--- src/rtl/baud_pkg.sv ---
// Shared defaults and helpers for the programmable baud generator.
// The defaults give 19200 baud at 16x oversampling from a 50 MHz clock.
package baud_pkg;

    localparam int unsigned DIV_RESET_DEF = 163;
    localparam int unsigned OVS_DEF       = 16;

    typedef enum logic {
        SLOT_EMPTY = 1'b0,
        SLOT_FULL  = 1'b1
    } slot_t;

    function automatic int unsigned clog2(input int unsigned value);
        int unsigned r;
        r = 0;
        for (int unsigned v = value - 1; v > 0; v = v >> 1) begin
            r = r + 1;
        end
        return r;
    endfunction

endpackage

--- src/rtl/mod_m_counter.sv ---
// Modulo-m counter with enable, synchronous clear and a runtime modulus.
// The wrap flag is high on the enabled cycle that returns the count to zero.
module mod_m_counter #(
    parameter int unsigned W  = 8,
    parameter int unsigned MW = W
) (
    input  logic          clk,
    input  logic          reset,
    input  logic          en,
    input  logic          clr,
    input  logic [MW-1:0] m,
    output logic [W-1:0]  q,
    output logic          wrap
);

    logic [MW-1:0] last;

    assign last = m - MW'(1);

    // A modulus shrunk below the held count wraps at once instead of
    // running through the whole counter range.
    assign wrap = en && (MW'(q) >= last);

    always_ff @(posedge clk) begin
        if (reset || clr) begin
            q <= '0;
        end else if (en) begin
            q <= wrap ? '0 : q + W'(1);
        end
    end

endmodule

--- src/rtl/baud_gen_prog.sv ---
// Runtime-programmable baud generator: sample tick every div_cur clocks,
// bit tick every OVS sample ticks, glitch-free divisor update via valid/ready.
module baud_gen_prog
    import baud_pkg::*;
#(
    parameter int unsigned N         = 8,
    parameter int unsigned DIV_RESET = DIV_RESET_DEF,
    parameter int unsigned OVS       = OVS_DEF,
    parameter int unsigned OW        = clog2(OVS)
) (
    input  logic          clk,
    input  logic          reset,
    input  logic          en,
    input  logic          resync,
    input  logic          div_valid,
    input  logic [N-1:0]  div_in,
    output logic          div_ready,
    output logic          s_tick,
    output logic          b_tick,
    output logic [N-1:0]  q,
    output logic [OW-1:0] os_q,
    output logic [N-1:0]  div_cur
);

    localparam int unsigned OSW = OW + 1;

    slot_t          slot;
    logic [N-1:0]   pend;
    logic [N-1:0]   div_eff;
    logic [OSW-1:0] os_mod;
    logic           s_wrap;
    logic           os_wrap;
    logic           apply;

    assign os_mod    = OSW'(OVS);
    assign div_eff   = (div_in == '0) ? N'(1) : div_in;
    assign div_ready = (slot == SLOT_EMPTY);
    assign s_tick    = s_wrap && !reset;
    assign b_tick    = os_wrap;

    // Swap only where the running period cannot be cut short: at its wrap,
    // while counting is stalled, or when the counters are being cleared.
    assign apply = (slot == SLOT_FULL) && (s_tick || !en || resync);

    always_ff @(posedge clk) begin
        if (reset) begin
            div_cur <= N'(DIV_RESET);
            pend    <= '0;
            slot    <= SLOT_EMPTY;
        end else if (apply) begin
            div_cur <= pend;
            slot    <= SLOT_EMPTY;
        end else if (div_valid && slot == SLOT_EMPTY) begin
            pend <= div_eff;
            slot <= SLOT_FULL;
        end
    end

    mod_m_counter #(
        .W  (N),
        .MW (N)
    ) u_sample (
        .clk   (clk),
        .reset (reset),
        .en    (en),
        .clr   (resync),
        .m     (div_cur),
        .q     (q),
        .wrap  (s_wrap)
    );

    mod_m_counter #(
        .W  (OW),
        .MW (OSW)
    ) u_oversample (
        .clk   (clk),
        .reset (reset),
        .en    (s_tick),
        .clr   (resync),
        .m     (os_mod),
        .q     (os_q),
        .wrap  (os_wrap)
    );

endmodule

--- config.mk ---
export PLATFORM = ihp-sg13g2
export DESIGN_NAME = baud_gen_prog
export DESIGN_NICKNAME = d
export VERILOG_FILES = /design/src/rtl/baud_pkg.sv /design/src/rtl/mod_m_counter.sv /design/src/rtl/baud_gen_prog.sv
export SDC_FILE = /design/constraint.sdc
export NUM_CORES = 1
export LEC_CHECK = 0
export ABC_AREA = 1
export BUFFER_PORTS_ARGS = -buffer_cell sg13g2_buf_2
export CAP_MARGIN = 20
export CORE_AREA = 30 30 125 110
export CTS_BUF_LIST = sg13g2_buf_8 sg13g2_buf_16
export DETAILED_ROUTE_END_ITERATION = 12
export DIE_AREA = 0 0 155 140
export PLACE_DENSITY_LB_ADDON = 0.2
export SYNTH_ARGS = -nofsm -noshare
export SYNTH_HDL_FRONTEND = slang
export SYNTH_SLANG_ARGS = --single-unit
--- constraint.sdc ---
create_clock -name clk -period 3.6 [get_ports clk]
set_clock_uncertainty 0.05 [all_clocks]
set_input_delay 0.54 -clock clk [delete_from_list [all_inputs] [get_ports clk]]
set_output_delay 0.54 -clock clk [all_outputs]
set_load 0.02 [all_outputs]
==> flow_metrics.py, run 1 <==
metrics = {
    "outcome": {
        "status": "complete, no violations",
    },
    "pwr": {
        "power_frac_seq_pct": 57.4,
        "ir_worst_vdd_v": 0.00274,
        "clkPwrFrac_pct": 34.7,
        "pwr-share-comb_pct": 7.9,
        "p_sw_share_pct": 17.4,
        "p_switching_mw": 0.140,
        "p_leak_nw": 255,
        "powerDensity_nw_per_um2": 223,
        "intPower_mw": 0.663,
    },
    "clocking": {
        "cts_setup_buffers": 0,
        "cts_tree": "built",
        "htree_levels": 3,
        "cts_made_buffers": 9,
        "clkTransAtPathRegs_ps": 20,
        "cts-root-buf": "buf_8",
        "worstSkewPairLatency_ps": 170,
        "postCtsHoldBufs": 0,
        "clkSinkCount": 29,
        "clock_path_buffers": 2,
        "cts-resized-gates": 0,
    },
    "placed_design": {
        "place_hpwl_mm": 4.48,
        "placed_cell_area_sq_um": 3370,
        "gp_congestion": 0.518,
        "portBuffers": 35,
        "dp.cells": 271,
    },
    "layout": {
        "final_common_cell": "nand2_1",
        "layout_common_cells": "nand2_1, buf_2, inv_1",
        "diodes": 0,
        "multi_input_area_sq_um": 1210,
        "drive_gt1_share_pct": 17.0,
        "nNetsFinal": 295,
        "ff_latch_area_sq_um": 1420,
        "area_delta_synth_final_pct": 27.6,
        "nFillCells": 483,
        "fin_cells": 283,
        "design_area_sq_um": 3600,
    },
    "floorplan": {
        "initial_core_util_pct": 37.5,
        "nWellTaps": 0,
        "die_h_um": 140,
        "core_sq_um": 7510,
        "ios": 36,
        "die_w_um": 155,
        "dieArea_sq_um": 21700,
        "num_rows": 21,
    },
    "global_route": {
        "grt-ovfl-total": 0,
        "grt_antenna_before_repair": 0,
        "grt_pass1_vias": 1490,
        "grtUsageTotal_pct": 3.82,
        "grt_max_degree": 9,
        "grt_pass1_wl_mm": 8.90,
    },
    "sta": {
        "setup_viol": 0,
        "tightest_slew_ps": 221,
        "slew_headroom_pct": 91.2,
        "drv_fanout": 0,
        "fin_crit_ps": 2190,
        "hold_violations": 0,
        "maxSlewViolCount": 0,
        "fin_tns_setup_ps": 0,
        "max_freq_ghz": 0.456,
        "rsz0062_at_grt": "false",
        "fin_crit_sh_pct": 61.0,
    },
    "job": {
        "max_cap_viol_count": 0,
    },
    "worst_hold_path": {
        "hold_depth": 2,
        "hp-class": "reg -> reg",
        "whs_endpoint": "pend[5]",
        "min_from": "pend[5]",
    },
    "worst_setup_path": {
        "reg2regPathDepth": 15,
        "arrival_ps": 1600,
        "cp_num_buf_inv": 2,
        "cp_cell_sequence": "nor2_2 > nand3_1 > nor2_1 > nand3_1 > nand2_1 > a21oi_1 > nand2_1 > nand2_1 > nand2_1 > nand3_1 > inv_1 > buf_2",
        "path_class": "reg -> out",
        "cp_top_family": "simple AND/OR/NAND/NOR gates",
        "critPathSlowestCell": "dfrbpq_1",
        "crit_path_end_kind": "output port",
        "r2r_setup_slack_ps": 1840,
        "cp.required_ps": 3010,
        "reg2reg_to": "div_cur[6]",
        "crit_fanout": 7,
        "r2r_start": "div_cur[1]",
        "start_kind": "flop",
        "slowest_delay_ps": 210,
        "cp_common_cell": "nand2_1",
    },
    "logic_synthesis": {
        "netlist_instances": 204,
        "yosysSeqAreaShare_pct": 50.4,
        "syn_avg_cell_area_sq_um": 13.8,
        "ys_seq_elements": 29,
        "yosysUniqueCellTypes": 20,
        "ys_warn_count": 1,
        "synth_area_sq_um": 2820,
    },
    "routing": {
        "drc_errors": 0,
        "wl_per_cell_um": 19.6,
        "wl_mm": 5.54,
        "drt_iter0_markers": 71,
        "ant_nets": 0,
        "dr_total_vias": 1404,
        "via_per_inst": 4.96,
        "dr.pass1.iters": 4,
    },
}
[kinds of logic (layout without fill, tap and decap cells)]
| family | count (synthesis) | after routing | share of synthesized area (%) |
|---|---|---|---|
| flip-flops | 29 | 29 | 50.4 |
| buffers and inverters | 32 | 83 | 6.44 |
| AND/OR/NAND/NOR | 111 | 111 | 32.1 |
| AO/OA/AOI/OAI | 27 | 27 | 8.69 |
| XOR/XNOR | 4 | 4 | 2.06 |
| other | 1 | 29 | 0.258 |
[power groups by stage]
stage          sequential (mW)  combinational [mW]  clock, mW
3_5_place_dp             0.464              0.0647          0
3_3_place_gp             0.464              0.0647          0
6_report                 0.460              0.0638      0.278
2_1_floorplan            0.466              0.0380          0
5_1_grt                  0.462              0.0739      0.300
4_1_cts                  0.461              0.0650      0.285
[tightest hold or removal path, stage by stage (launching register included)]
cell      delay, ps
dfrbpq_1        170
inv_1            30
a21oi_1          50
[how the worst max path moves through the flow]
stage               slack (ps)  endpoint  cells after the start        from
detailed placement        1590    s_tick                     12  div_cur[1]
CTS                       1400    s_tick                     12  div_cur[1]
global route              1200    s_tick                     12  div_cur[1]
finish                    1410    s_tick                     12  div_cur[1]
floorplan                 1700    b_tick                     11  div_cur[0]
global placement          1640    s_tick                     12  div_cur[1]
[layout make-up]
type / count / share of cell area (%)
Timing Repair Buffer: 42 / 10.2
Clock inverter: 3 / 0.454
Multi-Input combinational cell: 142 / 33.6
Clock buffer: 9 / 5.90
Sequential cell: 29 / 39.5
Tie cell: 29 / 5.85
Inverter: 29 / 4.44
[stage by stage]
stage / power [mW] / utilization, % / worst slack [ps] / hold WS, ps
finish: 0.802 / 47.9 / 1410 / 235
global route: 0.836 / 47.9 / 1200 / 260
CTS: 0.810 / 47.9 / 1400 / 242
detailed placement: 0.528 / 44.9 / 1590 / 234
global placement: 0.528 / 44.9 / 1640 / 228
floorplan: 0.504 / - / 1700 / 215
[sequential cells by signal, indices dropped and copies added, names as in the netlist]
name / cells
div_cur: 8
pend: 8
u_oversample.q: 4
slot: 1
u_sample.q: 8
[synth_stat cells]
cell      instances  area [sq um]
buf_1             3          21.8
nor2_1           21           152
o21ai_1           8          72.6
nand2_2           2          21.8
inv_2             1          7.26
nand2b_1          2          18.1
nor3_1           14           127
dfrbpq_1         29          1420
and2_1            2          18.1
tiehi             1          7.26
nand4_1           3          32.7
xnor2_1           3          43.5
nor2_2            1          10.9
nor4_1            1          10.9
inv_1            28           152
xor2_1            1          14.5
nor2b_1           6          54.4
a21oi_1          19           172
nand3_1          17           154
nand2_1          42           305
[metal layers]
metal   track usage, %  vias up  routed length [um]
Metal5               0        -                   0
Metal4               0        0                  48
Metal3            7.05        8                2910
Metal2            8.32      585                2580
Metal1               -      811                   -
Note: power is estimated with default switching activity, not from simulation.
==> run 2, diff against run 1 <==
--- a/config.mk
+++ b/config.mk
@@ -5,13 +5,13 @@
 export SDC_FILE = /design/constraint.sdc
 export NUM_CORES = 1
 export LEC_CHECK = 0
-export ABC_AREA = 1
+export ABC_AREA = 0
 export BUFFER_PORTS_ARGS = -buffer_cell sg13g2_buf_2
 export CAP_MARGIN = 20
-export CORE_AREA = 30 30 125 110
+export CORE_AREA = 30 30 130 113
 export CTS_BUF_LIST = sg13g2_buf_8 sg13g2_buf_16
 export DETAILED_ROUTE_END_ITERATION = 12
-export DIE_AREA = 0 0 155 140
+export DIE_AREA = 0 0 160 143
 export PLACE_DENSITY_LB_ADDON = 0.2
 export SYNTH_ARGS = -nofsm -noshare
 export SYNTH_HDL_FRONTEND = slang
==> constraint.sdc (replaced) <==
create_clock -name clk -period 2.14 [get_ports clk]
set_clock_uncertainty 0.05 [all_clocks]
set_input_delay 0.321 -clock clk [delete_from_list [all_inputs] [get_ports clk]]
set_output_delay 0.321 -clock clk [all_outputs]
set_load 0.02 [all_outputs]
==> flow_metrics.py, run 2 <==
metrics = {
    "outcome": {
        "status": "complete, no violations",
    },
    "global_route": {
        "grt_max_degree": 9,
        "grt-ovfl-total": 0,
        "use_metal3_pct": 6.97,
        "grtUsagemetal4_pct": 0,
        "metal2_usage_pct": 9.03,
        "grt_pass1_vias": 1557,
        "grt_antenna_before_repair": 0,
        "top_usage_layer": "Metal2",
        "grtUsageTotal_pct": 3.94,
        "grt_pass1_wl_mm": 9.74,
    },
    "placed_design": {
        "portBuffers": 35,
        "gp_congestion": 0.506,
        "place_hpwl_mm": 5.06,
        "dp.cells": 269,
    },
    "pwr": {
        "p_sw_share_pct": 17.1,
        "power_frac_seq_pct": 57.5,
        "clkPwrFrac_pct": 36.0,
        "pwr-share-comb_pct": 6.6,
        "ir_worst_vdd_v": 0.00242,
        "p_switching_mw": 0.226,
        "p_leak_nw": 265,
        "powerDensity_nw_per_um2": 343,
        "intPower_mw": 1.09,
    },
    "sta": {
        "tightest_slew_ps": 249,
        "fin_crit_sh_pct": 93.3,
        "fin_crit_ps": 2000,
        "setup_viol": 0,
        "max_freq_ghz": 0.501,
        "maxSlewViolCount": 0,
        "fin_tns_setup_ps": 0,
        "slew_headroom_pct": 90.1,
        "rsz0062_at_grt": "false",
        "hold_violations": 0,
        "drv_fanout": 0,
    },
    "floorplan": {
        "core_sq_um": 7890,
        "dieArea_sq_um": 22900,
        "ios": 36,
        "die_h_um": 143,
        "num_rows": 21,
        "nWellTaps": 0,
        "initial_core_util_pct": 39.1,
        "die_w_um": 160,
    },
    "layout": {
        "drive_gt1_share_pct": 17.8,
        "final_common_cell": "buf_2",
        "fin_cells": 281,
        "diodes": 0,
        "largestRegisters": "div_cur (8), pend (8), u_sample.q (8)",
        "post-route-util_pct": 48.8,
        "nNetsFinal": 293,
        "area_delta_synth_final_pct": 25.0,
        "nFillCells": 495,
        "layout_common_cells": "buf_2, tiehi, dfrbpq_1",
    },
    "routing": {
        "ant_nets": 0,
        "dr_total_vias": 1515,
        "wl_mm": 6.40,
        "drt_iter0_markers": 36,
        "via_per_inst": 5.39,
        "drc_errors": 0,
        "wl_per_cell_um": 22.8,
        "dr.pass1.iters": 4,
    },
    "worst_setup_path": {
        "r2r_setup_slack_ps": 320,
        "critPathSlowestCell": "or4_2",
        "path_class": "reg -> out",
        "arrival_ps": 1630,
        "cp_cell_sequence": "or4_2 > or3_2 > a21oi_2 > a221oi_1 > a21o_1 > o21ai_1 > and2_1 > nor2_1 > buf_2",
        "crit_fanout": 5,
        "start_kind": "flop",
        "cp.required_ps": 1770,
        "cp_num_buf_inv": 1,
        "cp_top_family": "simple AND/OR/NAND/NOR gates",
        "slowest_delay_ps": 290,
        "crit_path_end_kind": "output port",
    },
    "logic_synthesis": {
        "yosysSeqAreaShare_pct": 46.1,
        "syn_avg_cell_area_sq_um": 15.3,
        "ys_warn_count": 1,
        "ys.flop_type": "dfrbpq_1",
        "synth_area_sq_um": 3080,
        "yosysUniqueCellTypes": 30,
        "synthTopCellsByArea": "dfrbpq_1, a21oi_1, a21o_1",
        "netlist_instances": 202,
        "yosysTopAreaCell": "dfrbpq_1",
        "yosys-top-cells-count": "dfrbpq_1, nand2_1, a21oi_1",
        "yosysMostFrequentCell": "dfrbpq_1",
        "synth_top_cell_area_share_pct": 46.1,
        "ys_seq_elements": 29,
    },
    "clocking": {
        "cts_made_buffers": 9,
        "cts-root-buf": "buf_8",
        "clkTransAtPathRegs_ps": 20,
        "clock_path_buffers": 2,
        "clkSinkCount": 29,
        "cts_tree": "built",
        "htree_levels": 3,
        "worstSkewPairLatency_ps": 170,
        "postCtsHoldBufs": 0,
        "cts_setup_buffers": 0,
    },
    "worst_hold_path": {
        "hp-class": "reg -> reg",
    },
    "job": {
        "max_cap_viol_count": 0,
    },
}
run 2: cell count changes in the layout (fill, tap and decap cells not counted), moves of 4 or more:
cell      before  now
a21o_1         0   13
a221oi_1       0    4
inv_1         31   15
nand2_1       42   22
nand3_1       17    5
nor2b_1        6   10
nor3_1        14    7
o21ai_1        8   15
xor2_1         1    6
run 2: cells by family (layout without fill, tap and decap cells):
logic type	Yosys count	after routing	share of synthesized area, %
other cells	1	29	0.235
buf+inv	17	68	3.88
mux	2	2	1.18
xor+xnor	12	12	5.65
flops	29	29	46.1
compound gates	54	54	18.2
simple gates	87	87	24.7
run 2: power groups by stage:
stage / Combinational [mW] / Sequential (mW) / Clock (mW)
after CTS: 0.0869 / 0.758 / 0.488
after global placement: 0.0866 / 0.764 / 0
after global routing: 0.0978 / 0.760 / 0.513
after floorplan: 0.0541 / 0.765 / 0
after detailed placement: 0.0863 / 0.764 / 0
final: 0.0870 / 0.759 / 0.475
run 2: timing repair:
item	CTS	global route
setup endpoints to repair	0	2
endpoints found under the hold margin	0	0
gates resized for setup	0	3
run 2: cell type report:
class | instances | area (sq um) | share of cell area [%]
sequential | 29 | 1420 | 37.0
tie | 29 | 210 | 5.46
inverter | 12 | 65.3 | 1.70
clock inverter | 3 | 16.3 | 0.424
timing repair buffer | 44 | 383 | 9.94
clock buffer | 9 | 212 | 5.51
multi-input combinational | 155 | 1540 | 40.0
run 2: worst paths after layout:
| check | start | to | cells past startpoint |
|---|---|---|---|
| setup / recovery | div_cur[1] | s_tick | 9 |
| hold / removal | pend[4] | pend[4] | 2 |
| setup reg to reg | div_cur[1] | div_cur[0] | 8 |
| hold reg to reg | pend[4] | pend[4] | 2 |
run 2: worst min-delay path, delay by kind of cell, from the launching register on:
family | cells | cell delay [ps]
AOI/OAI and AO/OA | 1 | 50
and+or+nand+nor | 1 | 30
DFF | 1 | 170
run 2: through the flow:
| step | power (mW) | worst slack [ps] | hold slack [ps] | area [sq um] |
|---|---|---|---|---|
| floorplan | 0.819 | 159 | 226 | 3290 |
| global placement | 0.850 | 301 | 236 | 3610 |
| detailed placement | 0.850 | 270 | 238 | 3610 |
| CTS | 1.33 | 79.2 | 245 | 3840 |
| global route | 1.37 | 9.53 | 266 | 3850 |
| finish | 1.32 | 144 | 242 | 3850 |
run 2: routing by layer:
metal   vias up  share of wire (%)  wire length [um]
Metal1      848                  -                 -
Metal2      654                 52              3340
Metal3       13                 47              2990
Metal4        0                1.1                68
Metal5        -                  0                 0
